==> src/rtl/periph_bus_arbiter.sv <==
// ============================================================================
// Module   : periph_bus_arbiter
// Purpose  : Two-master to single-peripheral bus arbiter with a 4-state FSM.
//            Define ARB_FIXED_PRIO_EN for fixed m0 priority (default: round-robin).
// Revision : 1.0 - initial release
// ============================================================================
`default_nettype none

module periph_bus_arbiter (
  input  logic        clk,
  input  logic        reset_n,
  input  logic        m0_req,
  input  logic        m0_we,
  input  logic [31:0] m0_addr,
  input  logic [31:0] m0_wdata,
  output logic        m0_gnt,
  output logic        m0_rvalid,
  output logic [31:0] m0_rdata,
  input  logic        m1_req,
  input  logic        m1_we,
  input  logic [31:0] m1_addr,
  input  logic [31:0] m1_wdata,
  output logic        m1_gnt,
  output logic        m1_rvalid,
  output logic [31:0] m1_rdata,
  output logic [31:0] p_read_address,
  input  logic [31:0] p_read_data,
  output logic [31:0] p_write_address,
  output logic [31:0] p_write_data,
  output logic        p_write_enable,
  output logic        busy
);

  typedef enum logic [1:0] {
    ST_IDLE   = 2'd0,
    ST_ACCESS = 2'd1,
    ST_RDATA  = 2'd2,
    ST_RESP   = 2'd3
  } state_t;

  state_t      r_state;
  state_t      w_state_nxt;
  logic        r_owner;
  logic        r_cmd_we;
  logic [31:0] r_cmd_addr;
  logic [31:0] r_cmd_wdata;
  logic [31:0] r_m0_rdata;
  logic [31:0] r_m1_rdata;
  logic        w_any_req;
  logic        w_winner;
  logic        w_accept;

  assign w_any_req = m0_req | m1_req;
  assign w_accept  = (r_state == ST_IDLE) && w_any_req;

`ifdef ARB_FIXED_PRIO_EN
  // m0 wins whenever it is requesting; m1 only when m0 is idle
  assign w_winner = ~m0_req;
`else
  logic r_last_owner;

  always_comb begin
    w_winner = m1_req;
    if (m0_req && m1_req) begin
      w_winner = ~r_last_owner;
    end
  end

  always_ff @(posedge clk or negedge reset_n) begin
    if (!reset_n) begin
      r_last_owner <= 1'b1;
    end else if (w_accept) begin
      r_last_owner <= w_winner;
    end
  end
`endif

  always_ff @(posedge clk or negedge reset_n) begin
    if (!reset_n) begin
      r_state     <= ST_IDLE;
      r_owner     <= 1'b0;
      r_cmd_we    <= 1'b0;
      r_cmd_addr  <= 32'd0;
      r_cmd_wdata <= 32'd0;
      r_m0_rdata  <= 32'd0;
      r_m1_rdata  <= 32'd0;
    end else begin
      r_state <= w_state_nxt;
      if (w_accept) begin
        r_owner     <= w_winner;
        r_cmd_we    <= w_winner ? m1_we    : m0_we;
        r_cmd_addr  <= w_winner ? m1_addr  : m0_addr;
        r_cmd_wdata <= w_winner ? m1_wdata : m0_wdata;
      end
      // Peripheral data is valid one cycle after the address was presented
      if (r_state == ST_RDATA) begin
        if (r_owner) begin
          r_m1_rdata <= p_read_data;
        end else begin
          r_m0_rdata <= p_read_data;
        end
      end
    end
  end

  always_comb begin
    w_state_nxt = r_state;
    unique case (r_state)
      ST_IDLE:   if (w_any_req) w_state_nxt = ST_ACCESS;
      ST_ACCESS: w_state_nxt = r_cmd_we ? ST_IDLE : ST_RDATA;
      ST_RDATA:  w_state_nxt = ST_RESP;
      ST_RESP:   w_state_nxt = ST_IDLE;
      default:   w_state_nxt = ST_IDLE;
    endcase
  end

  // Peripheral buses come straight from the command registers so they hold in IDLE
  assign p_read_address  = r_cmd_addr;
  assign p_write_address = r_cmd_addr;
  assign p_write_data    = r_cmd_wdata;
  assign p_write_enable  = (r_state == ST_ACCESS) && r_cmd_we;
  assign busy            = (r_state != ST_IDLE);

  assign m0_gnt    = (r_state == ST_ACCESS) && !r_owner;
  assign m1_gnt    = (r_state == ST_ACCESS) &&  r_owner;
  assign m0_rvalid = (r_state == ST_RESP)   && !r_owner;
  assign m1_rvalid = (r_state == ST_RESP)   &&  r_owner;
  assign m0_rdata  = r_m0_rdata;
  assign m1_rdata  = r_m1_rdata;

endmodule

`default_nettype wire

==> config.mk <==
export PLATFORM = ihp-sg13g2
export DESIGN_NAME = periph_bus_arbiter
export DESIGN_NICKNAME = d
export VERILOG_FILES = /design/src/rtl/periph_bus_arbiter.sv
export SDC_FILE = /design/constraint.sdc
export NUM_CORES = 1
export LEC_CHECK = 0
export BUFFER_PORTS_ARGS = -buffer_cell sg13g2_buf_2
export CAP_MARGIN = 20
export CORE_MARGIN = 20
export CORE_UTILIZATION = 25
export CTS_CLUSTER_DIAMETER = 100
export DETAILED_ROUTE_END_ITERATION = 6
export GPL_TIMING_DRIVEN = 0
export PLACE_DENSITY = 0.59
export REMOVE_ABC_BUFFERS = 1
export SKIP_CTS_REPAIR_TIMING = 1
export SKIP_LAST_GASP = 1
export SYNTH_ARGS = -nofsm -noshare
export SYNTH_HDL_FRONTEND = slang
export SYNTH_SLANG_ARGS = --single-unit
==> constraint.sdc <==
create_clock -name clk -period 2.4 [get_ports clk]
set_clock_uncertainty 0.1 [all_clocks]
set_input_delay 0.6 -clock clk [delete_from_list [all_inputs] [get_ports clk]]
set_output_delay 0.6 -clock clk [all_outputs]
set_load 0.05 [all_outputs]
Word level (Yosys, flattened, before mapping). Cells that the tools add are included.

Register bits: 133. Output and inout bits: 166. Input bits: 166.

Reduce and logical (&&, ||, !) cells: 12. Multiplexer cells: 7. Eq/ne operators: 4. Bitwise logic cells: 3.

Operator list (count): $mux W32 (2); $pmux W2 S4 (1); $logic_and A1 B1 Y1 (7); $eq A2 B2 Y1 const B (2); $mux W2 (2); $reduce_and A2 Y1 (2); $eq A2 B1 Y1 const B (1); $logic_not A2 Y1 (1); $mux W1 (2); $ne A2 B2 Y1 const B (1); $not A1 Y1 (2); $reduce_bool A2 Y1 (1); $logic_not A1 Y1 (1); $or A1 B1 Y1 (1).

Longest topological paths before layout. Gate-level depths: netlist (run 1).

Depth after elaboration: 3. Mapped depth: 7. Gate-level depth less buffers: 4.

Worst setup path after synthesis (run 1). Ideal clock, no wire load.

Kind: flip-flop to output port. From: register r_state[1]. To: output m0_rvalid. Path buffers: 0. Arrival: 0.794 ns. Setup slack: 0.906 ns. Cell stages (with the launch flop): 3. Cell sequence: dfrbpq_1 inv_1 nor3_1.

Word-level cells in the longest chain between the ends: 2.

RTL lines: from (decl) (RTL line 41) `state_t r_state;`; from (signal assigned) (RTL line 88) `r_state <= w_state_nxt;`; $eq A2 B2 Y1 (RTL line 126) `assign m0_rvalid = (r_state == ST_RESP) && !r_owner;`; $logic_and A1 B1 Y1 (RTL line 126); to (decl) (RTL line 17) `output logic m0_rvalid,`.

No other way between the ends.

Final worst setup path (run 1).
From: register r_state[1]. To: output busy.

Word-level cells in the longest chain between the ends: 1.

RTL lines: $reduce_bool A2 Y1 (RTL line 122) `assign busy = (r_state != ST_IDLE);`; to (decl) (RTL line 31) `output logic busy`.

No other way between the ends.

==> flow_metrics.py, run 1 <==
metrics = {
    "synthesis": {
        "netlist_top_cells_area": "sg13g2_dfrbpq_1, sg13g2_nand4_1, sg13g2_mux2_1",
        "post_synth_and_or_nand_nor_area_fraction_pct": 18.6,
        "synth_seq_cells": 133,
        "syn-instance-count": 582,
        "yosys.cell_types.count": 21,
        "synth-compound-area-share_pct": 5.34,
        "yosysWarnings": 1,
        "mappedNetlistArea_mm2": 0.0117,
        "yosys.area.top_type": "sg13g2_dfrbpq_1",
        "post_synth_xor_area_fraction_pct": 0,
        "netlist_top_cells_count": "sg13g2_dfrbpq_1, sg13g2_nand4_1, sg13g2_nand3_1, sg13g2_o21ai_1, sg13g2_mux2_1",
        "synth_comb_area_leader": "simple AND/OR/NAND/NOR gates",
        "synthFlopType": "sg13g2_dfrbpq_1",
        "synth_top_cell_area_share_pct": 55.6,
        "seq_area_frac_synth_pct": 55.6,
        "yosys.cell_count.top_type": "sg13g2_dfrbpq_1",
        "synth.area.mux_share_pct": 9.91,
        "synthesis.area_per_instance_um2": 20.1,
    },
    "place": {
        "place.detailed.hpwl_um": 32300,
        "numPortBuffers": 331,
        "gp_congestion": 0.611,
        "placed_area_mm2": 0.0144,
    },
    "timing": {
        "hold_viol": 0,
        "post-route-min-period_ps": 2210,
        "slew_viol_final": 0,
        "slew_headroom_pct": 89.0,
        "maxClockFrequency_mhz": 453,
        "grt_setup_unrepaired": "no",
        "max_slew.worst_pin.slew_ps": 275,
        "max_fanout_violation_count": 1,
        "final.period_utilization_pct": 92.0,
        "setup_viol_count_final": 0,
    },
    "clock_network": {
        "ctsRootBufferMaster": "sg13g2_buf_8",
        "worst_skew_pair.late_latency_ps": 370,
        "tritoncts": "built",
        "cts_buffers": 49,
        "max-clock-path-buffers": 3,
        "numClockSinks": 133,
        "cts_htree_levels": 5,
        "clk_pin_slew_worst_paths_ps": 30,
    },
    "critical_path": {
        "cp_max_fo": 7,
        "worstPathArrival_ps": 1510,
        "cp_common_cell": "sg13g2_buf_1",
        "setup.worst_path.class": "reg -> out",
        "worstPathCellList": "nor2_2 > buf_1 > buf_1 > inv_8 > buf_1 > buf_2",
        "cp_slowest_cell": "sg13g2_buf_1",
        "critical-path-max-stage-delay_ps": 230,
        "startpoint_type": "flop",
        "timing.critical_path.required_ps": 1700,
        "setup.worst_path.end_class": "output port",
        "ff2ff_setup_slack_ps": 420,
    },
    "global_route": {
        "wire_length_of_the_first_global_routing_pass_um": 57100,
        "maximum_number_of_pins_on_one_net_before_global_route_repair": 17,
        "gr-total-overflow": 0,
        "first_global_vias": 6860,
        "global_route.usage.total_pct": 7.86,
        "initial_antenna_violation_count": 0,
    },
    "pwr": {
        "max-vdd-ir-drop_mv": 9.30,
        "cellPowerDensity_mw_per_mm2": 822,
        "power_report.internal_total_mw": 8.07,
        "switchingPower_mw": 5.02,
        "leakage_nw": 1970,
        "power_frac_seq_pct": 37.7,
        "swShare_pct": 38.3,
        "power.share.combinational_pct": 40.5,
        "power.share.clock_pct": 21.8,
    },
    "layout": {
        "drive_above_1_share_pct": 39.1,
        "design_area_mm2": 0.0159,
        "final_nets": 1153,
        "syn2layout_area_growth_pct": 36.0,
        "final.fill_count": 2964,
        "final_util_pct": 34.9,
        "num_antenna_cells": 0,
    },
    "detailed_routing": {
        "detail_route.wirelength_um": 40200,
        "firstDrtPassIters": 4,
        "via_to_cell_ratio": 6.38,
        "drt_drc_violations_left": 0,
        "vias": 6316,
        "detailedRoute.firstIterationViolations": 344,
        "route.metal4.wl_um": 894,
        "detail-route-antenna-nets": 0,
        "detailroute.wirelength.metal3_um": 20500,
        "detail_route.wirelength.metal2_um": 18800,
        "avgRoutedWirePerCell_um": 40.6,
    },
    "min_path": {
        "worst_hold_path_type": "reg -> reg",
    },
    "floorplan": {
        "fp.dieH_um": 257,
        "well_tap_count": 0,
        "die_area_mm2": 0.0658,
        "die_w_um": 257,
        "floorplan.rows": 56,
        "top_level_ports": 332,
        "core_region_area_mm2": 0.0457,
        "floorplan.initialDensity_pct": 25.6,
    },
    "status": {
        "violations_in_the_final_reports": "fanout limit",
        "run_status": "finished with violations",
    },
    "run": {
        "timing.max_cap.violations": 0,
    },
}
-- per-stage QoR --
| stage | TNS, ps | hold WS (ps) | cells | setup slack (ps) | power, mW |
|---|---|---|---|---|---|
| after global placement | -115730 | 204 | 813 | -1550 | 10.1 |
| after global routing | 0 | 224 | 990 | 56.9 | 13.6 |
| after CTS | 0 | 215 | 990 | 147 | 13.2 |
| after floorplan | -9260 | 170 | 482 | -344 | 8.31 |
| final | 0 | 212 | 990 | 191 | 13.1 |
| after detailed placement | 0 | 206 | 936 | 107 | 10.3 |
-- cell type report --
type | count | area (um^2) | share of cell area, %
timing repair buffer | 454 | 3900 | 24.4
multi-input combinational | 346 | 3970 | 24.9
inverter | 3 | 29.0 | 0.182
clock inverter | 5 | 27.2 | 0.171
sequential | 133 | 6520 | 40.9
clock buffer | 49 | 1500 | 9.44
-- critical path, delay by kind of cell, from the launching register on --
family	cells	cell delay, ps
buffers and inverters	5	770
flip-flops	1	220
AND/OR/NAND/NOR	1	130
-- power by group through the flow --
stage	combinational [mW]	clock, mW	sequential [mW]
2_1_floorplan	1.33	0	6.98
3_3_place_gp	5.18	0	4.94
3_5_place_dp	5.33	0	4.96
4_1_cts	5.34	2.89	4.95
5_1_grt	5.60	3.01	5.03
6_report	5.30	2.86	4.94
-- sequential cells by signal (all words and copies together) (netlist names) --
register,cells
r_owner,1
r_last_owner,1
m1_rdata,32
p_write_data,32
r_cmd_we,1
r_state,2
p_read_address,32
m0_rdata,32
-- worst paths after layout --
kind | startpoint | end | cells past startpoint
worst max-delay path | r_state[1]$_DFFE_PN0P_ | busy | 6
worst min-delay path | m0_rdata[13]$_DFFE_PN0P_ | m0_rdata[13]$_DFFE_PN0P_ | 1
worst max register to register | r_state[1]$_DFFE_PN0P_ | p_write_data[2]$_DFFE_PN0P_ | 10
worst min register to register | m0_rdata[13]$_DFFE_PN0P_ | m0_rdata[13]$_DFFE_PN0P_ | 1
max in group asynchronous | reset_n | m1_rdata[12]$_DFFE_PN0P_ | 6
min in group asynchronous | reset_n | p_write_data[9]$_DFFE_PN0P_ | 2
-- layout by cell type, fill, tap and decap left out, drive strengths merged --
| master | Yosys | layout |
|---|---|---|
| a21oi | 1 | 1 |
| and2 | 2 | 2 |
| and3 | 1 | 1 |
| buf | 100 | 503 |
| dfrbpq | 133 | 133 |
| inv | 3 | 8 |
| mux2 | 64 | 64 |
| nand2 | 4 | 4 |
| nand2b | 2 | 2 |
| nand3 | 68 | 68 |
| nand4 | 130 | 130 |
| nor2 | 5 | 5 |
| nor3 | 1 | 1 |
| o21ai | 68 | 68 |
-- per-layer routing --
| metal | up-vias | part of all wire, % | GRT usage (%) |
|---|---|---|---|
| Metal5 | - | 0 | 0 |
| Metal4 | 0 | 2.2 | 0.119 |
| Metal3 | 164 | 51 | 14.1 |
| Metal2 | 3061 | 47 | 17.6 |
| Metal1 | 3091 | - | - |
-- kinds of logic (layout without fill, tap and decap cells) --
group                  Yosys count  after routing
and+or+nand+nor                213            213
muxes                           64             64
buffers and inverters          103            511
AOI/OAI and AO/OA               69             69
DFF                            133            133
No activity file was read; power rests on OpenSTA's default activity.
==> run 2, diff against run 1 <==
HOLD_SLACK_MARGIN = 0.05   (was unset)
clock period = 2.1 ns   (was 2.4 ns; I/O delays follow)
==> run 2 against run 1 <==
Compared with the run above: the run still ends with fanout limit unresolved; sequential power grew 14%; die area unchanged; clock power rose by 14%; hold slack did not move; first-iteration DRC count did not move; flip-flop and latch count unchanged; wire length shrank 0.18%; cell area hardly changed; core utilization is essentially flat; final cell count is the same; non-clock buffer count is the same; largest power group unchanged; highest routed layer unchanged.
==> flow_metrics.py, run 2 (same netlist as run 1, synthesis figures left out) <==
metrics = {
    "status": {
        "run_status": "finished with violations",
        "violations_in_the_final_reports": "fanout limit",
    },
    "critical_path": {
        "timing.critical_path.required_ps": 1470,
        "setup.worst_path.class": "reg -> out",
        "cp_max_fo": 7,
        "worstSetupPathDepth": 5,
        "crit_start": "r_state[1]$_DFFE_PN0P_",
        "worst_path_dominant_cell_family": "buffers and inverters",
        "timing.reg2reg.worst_path_depth": 9,
        "critical_path_buf_inv_count": 4,
        "setup.worst_path.end_class": "output port",
        "rr_startpoint": "r_state[1]$_DFFE_PN0P_",
        "worstPathArrival_ps": 1360,
        "cp_slowest_cell": "sg13g2_dfrbpq_1",
        "reg2reg_to": "p_write_data[2]$_DFFE_PN0P_",
        "startpoint_type": "flop",
        "worstPathCellList": "nor2_2 > buf_4 > inv_8 > buf_1 > buf_2",
        "endpoint": "busy",
        "critical-path-max-stage-delay_ps": 230,
        "ff2ff_setup_slack_ps": 260,
    },
    "detailed_routing": {
        "vias": 6294,
        "drt_drc_violations_left": 0,
        "via_to_cell_ratio": 6.36,
        "detail-route-antenna-nets": 0,
        "detail_route.wirelength_um": 40200,
        "detailroute.wirelength.metal3_um": 20500,
        "detailedRoute.firstIterationViolations": 344,
        "avgRoutedWirePerCell_um": 40.6,
        "dr.max_layer_used": "Metal4",
        "firstDrtPassIters": 5,
        "detail_route.wirelength.metal2_um": 18700,
        "route.metal4.wl_um": 991,
    },
    "timing": {
        "max_slew.worst_pin.slew_ps": 269,
        "max_fanout_violation_count": 1,
        "post-route-min-period_ps": 1990,
        "final.setup.worst_slack_ps": 113,
        "slew_headroom_pct": 89.3,
        "grt_setup_unrepaired": "no",
        "final.period_utilization_pct": 94.6,
        "setup_viol_count_final": 0,
        "slew_viol_final": 0,
        "maxClockFrequency_mhz": 503,
        "totalNegativeSetupSlack_ps": 0,
        "hold_viol": 0,
    },
    "clock_network": {
        "cts_buffers": 49,
        "ctsRootBufferMaster": "sg13g2_buf_8",
        "worst_skew_pair.late_latency_ps": 370,
        "tritoncts": "built",
        "max-clock-path-buffers": 3,
        "clk_pin_slew_worst_paths_ps": 30,
        "numClockSinks": 133,
        "cts_htree_levels": 5,
    },
    "pwr": {
        "cellPowerDensity_mw_per_mm2": 939,
        "leakage_nw": 1970,
        "max-vdd-ir-drop_mv": 10.6,
        "total_power_mw": 15.0,
    },
    "floorplan": {
        "fp.dieH_um": 257,
        "well_tap_count": 0,
        "die_area_mm2": 0.0658,
        "floorplan.initialDensity_pct": 25.6,
        "die_w_um": 257,
        "core_region_area_mm2": 0.0457,
        "top_level_ports": 332,
        "floorplan.rows": 56,
    },
    "layout": {
        "num_antenna_cells": 0,
        "final.fill_count": 2963,
        "drive_above_1_share_pct": 39.2,
        "final_util_pct": 34.9,
        "syn2layout_area_growth_pct": 36.1,
        "number_of_standard_cells_in_the_final_layout_excluding_fillers": 990,
        "final_nets": 1153,
        "most-common-layout-cells": "sg13g2_buf_2, sg13g2_dfrbpq_1, sg13g2_nand4_1",
        "leading_cell_type_in_the_layout_fill_and_taps_excluded": "sg13g2_buf_2",
    },
    "global_route": {
        "wire_length_of_the_first_global_routing_pass_um": 57100,
        "maximum_number_of_pins_on_one_net_before_global_route_repair": 17,
        "first_global_vias": 6860,
        "global_route.usage.total_pct": 7.86,
        "gr-total-overflow": 0,
        "initial_antenna_violation_count": 0,
    },
    "place": {
        "numPortBuffers": 331,
        "place_ws_ps": -118,
        "place.detailed.hpwl_um": 32300,
        "gp_congestion": 0.611,
        "inst_count_dp": 936,
    },
    "min_path": {
        "worst_hold_path_type": "reg -> reg",
    },
    "run": {
        "timing.max_cap.violations": 0,
    },
}
[run 2: changes by cell type in the layout (fill, tap and decap cells not counted)]
cell	previous run	this run
sg13g2_buf_1	123	122
sg13g2_buf_4	0	1
[run 2: power by group]
group          switching, mW  internal [mW]
logic                   4.26           1.80
registers              0.481           5.17
clock network           1.00           2.26
[run 2: how the worst min path moves through the flow]
stage	depth (start not counted)	slack, ps	from	to
finish	1	210	m0_rdata[13]$_DFFE_PN0P_	m0_rdata[13]$_DFFE_PN0P_
global route	3	220	m0_wdata[28]	p_write_data[28]$_DFFE_PN0P_
CTS	3	210	m0_addr[8]	p_read_address[8]$_DFFE_PN0P_
detailed placement	1	210	r_state[0]$_DFFE_PN0P_	r_state[0]$_DFFE_PN0P_
global placement	2	200	r_last_owner$_DFFE_PN1P_	r_last_owner$_DFFE_PN1P_
floorplan	1	170	r_cmd_we$_DFFE_PN0P_	r_state[1]$_DFFE_PN0P_
[run 2: worst register-to-register path, stage by stage, from the launching register on]
cell and delay [ps]:
sg13g2_dfrbpq_1 230, sg13g2_nor2_2 200, sg13g2_buf_4 200, sg13g2_inv_8 30
sg13g2_buf_1 150, sg13g2_buf_1 150, sg13g2_buf_1 180, sg13g2_buf_1 220
sg13g2_o21ai_1 150, sg13g2_nand3_1 90
[run 2: area by class of cell]
cell class	instances	area, um^2	area share [%]
Clock buffer	49	1500	9.43
Sequential cell	133	6520	40.9
Multi-Input combinational cell	346	3970	24.9
Inverter	3	29.0	0.182
Timing Repair Buffer	454	3900	24.5
Clock inverter	5	27.2	0.171
[run 2: stage by stage]
step           cell area [um^2]  hold WS, ps
2_1_floorplan             10500          170
3_3_place_gp              13500          204
3_5_place_dp              14400          206
4_1_cts                   15900          213
5_1_grt                   15900          216
6_report                  15900          212
[run 2: layer usage]
layer   global-route usage [%]  vias up
Metal5                       0        -
Metal1                       -     3092
Metal3                    14.1      156
Metal4                   0.119        0
Metal2                    17.6     3046
==> run 3, diff against run 2 <==
BUFFER_PORTS_ARGS = unset   (was -buffer_cell sg13g2_buf_2)
DONT_BUFFER_PORTS = 1   (was unset)
PLACE_DENSITY = 0.51   (was 0.59)
==> run 3 against run 2 <==
Compared with the run above: register-to-register slack worse by 40 ps; sequential share of layout area up 11 points; hold slack worse by 42 ps; highest routed layer is now Metal5; clock power about the same; via count down 21%; first-iteration DRC count down 33%; largest cell class unchanged; critical path type unchanged; cell area down 21%; the run still ends with fanout limit unresolved; worst setup slack better by 37 ps; global-route usage down 1.3 points.
==> flow_metrics.py, run 3 (same netlist as run 1, synthesis figures left out) <==
metrics = {
    "status": {
        "run_status": "finished with violations",
        "violations_in_the_final_reports": "fanout limit",
    },
    "timing": {
        "max_slew.worst_pin.slew_ps": 792,
        "post_route_worst_hold_slack_ps": 170,
        "slew_headroom_pct": 68.4,
        "grt_setup_unrepaired": "no",
        "final.period_utilization_pct": 92.9,
        "maxClockFrequency_mhz": 513,
        "hold_viol": 0,
        "post-route-min-period_ps": 1950,
        "setup_viol_count_final": 0,
        "totalNegativeSetupSlack_ps": 0,
        "final.setup.worst_slack_ps": 150,
        "max_fanout_violation_count": 1,
        "slew_viol_final": 0,
    },
    "floorplan": {
        "floorplan.initialDensity_pct": 25.6,
        "die_w_um": 257,
        "top_level_ports": 332,
        "floorplan.rows": 56,
        "fp.dieH_um": 257,
        "core_region_area_mm2": 0.0457,
        "well_tap_count": 0,
        "die_area_mm2": 0.0658,
    },
    "critical_path": {
        "timing.critical_path.required_ps": 1470,
        "ff2ff_setup_slack_ps": 220,
        "reg2reg_to": "p_write_data[27]$_DFFE_PN0P_",
        "worstPathCellList": "inv_1 > nor3_1",
        "rr_startpoint": "r_state[1]$_DFFE_PN0P_",
        "timing.reg2reg.worst_path_depth": 10,
        "critical-path-max-stage-delay_ps": 630,
        "startpoint_type": "flop",
        "setup.worst_path.class": "reg -> out",
        "setup.worst_path.end_class": "output port",
        "cp_slowest_cell": "sg13g2_nor3_1",
        "cp_max_fo": 6,
        "worstPathArrival_ps": 1330,
    },
    "detailed_routing": {
        "detail_route.wirelength_um": 33900,
        "firstDrtPassIters": 4,
        "vias": 4989,
        "avgRoutedWirePerCell_um": 54.9,
        "route.metal4.wl_um": 675,
        "detailedRoute.firstIterationViolations": 230,
        "drt_drc_violations_left": 0,
        "detail_route.wirelength.metal2_um": 15700,
        "detailroute.wirelength.metal3_um": 17500,
        "detail-route-antenna-nets": 0,
        "via_to_cell_ratio": 8.09,
    },
    "pwr": {
        "total_power_mw": 13.8,
        "leakage_nw": 2150,
        "max-vdd-ir-drop_mv": 5.10,
        "cellPowerDensity_mw_per_mm2": 1090,
    },
    "global_route": {
        "global_route.usage.total_pct": 6.59,
        "gr-total-overflow": 0,
        "wire_length_of_the_first_global_routing_pass_um": 47000,
        "maximum_number_of_pins_on_one_net_before_global_route_repair": 134,
        "initial_antenna_violation_count": 0,
        "first_global_vias": 5104,
    },
    "clock_network": {
        "cts_buffers": 49,
        "max-clock-path-buffers": 3,
        "numClockSinks": 133,
        "tritoncts": "built",
        "ctsRootBufferMaster": "sg13g2_buf_8",
        "worst_skew_pair.late_latency_ps": 360,
        "clk_pin_slew_worst_paths_ps": 30,
        "cts_htree_levels": 5,
    },
    "min_path": {
        "worst_hold_path_type": "in -> async",
    },
    "layout": {
        "leading_cell_type_in_the_layout_fill_and_taps_excluded": "sg13g2_dfrbpq_1",
        "drive_above_1_share_pct": 9.40,
        "design_area_mm2": 0.0126,
        "syn2layout_area_growth_pct": 7.86,
        "num_antenna_cells": 0,
        "final_nets": 780,
        "most-common-layout-cells": "sg13g2_dfrbpq_1, sg13g2_nand4_1, sg13g2_buf_1",
    },
    "run": {
        "timing.max_cap.violations": 0,
    },
    "place": {
        "place_ws_ps": -41.2,
        "placed_area_mm2": 0.0111,
        "gp_congestion": 0.595,
        "place.detailed.hpwl_um": 26400,
        "numPortBuffers": 0,
    },
}
==> run 3: final cells by class <==
cell class	instances	area (um^2)
Sequential cell	133	6520
Clock inverter	5	27.2
Clock buffer	49	1500
Fill cell	3006	33100
Multi-Input combinational cell	346	3970
Timing Repair Buffer	81	597
Inverter	3	29.0
==> run 3: worst max-delay path, delay by kind of cell (launching register included) <==
family	cells	cell delay [ps]
and+or+nand+nor	1	630
DFF	1	240
buffers and inverters	1	90
==> run 3: how the worst max path moves through the flow <==
stage / start / end / slack [ps] / cells after the start
2_1_floorplan: r_state[1]$_DFFE_PN0P_ / busy / -570 / 2
3_3_place_gp: r_state[1]$_DFFE_PN0P_ / busy / -1260 / 2
3_5_place_dp: r_state[0]$_DFFE_PN0P_ / p_write_data[27]$_DFFE_PN0P_ / -40 / 11
4_1_cts: r_state[0]$_DFFE_PN0P_ / busy / -280 / 6
5_1_grt: r_state[1]$_DFFE_PN0P_ / busy / 30 / 5
6_report: r_state[1]$_DFFE_PN0P_ / m0_rvalid / 150 / 2
==> run 3: metrics by stage <==
| stage | utilization, % | cells |
|---|---|---|
| final | 27.6 | 617 |
| after global routing | 27.6 | 617 |
| after CTS | 27.6 | 617 |
| after detailed placement | 24.3 | 563 |
| after global placement | 23.0 | 482 |
| after floorplan | - | 482 |
==> run 3: routing by layer <==
layer | vias up | GRT usage [%] | part of all wire (%)
Metal5 | - | 0 | 0.018
Metal2 | 2515 | 14.7 | 46
Metal3 | 149 | 11.9 | 52
Metal1 | 2323 | - | -
Metal4 | 2 | 0.0133 | 2.0
==> run 3: power breakdown <==
group	internal, mW	switching [mW]
Sequential	5.18	3.17
Combinational	0.952	1.24
Clock	2.26	0.979
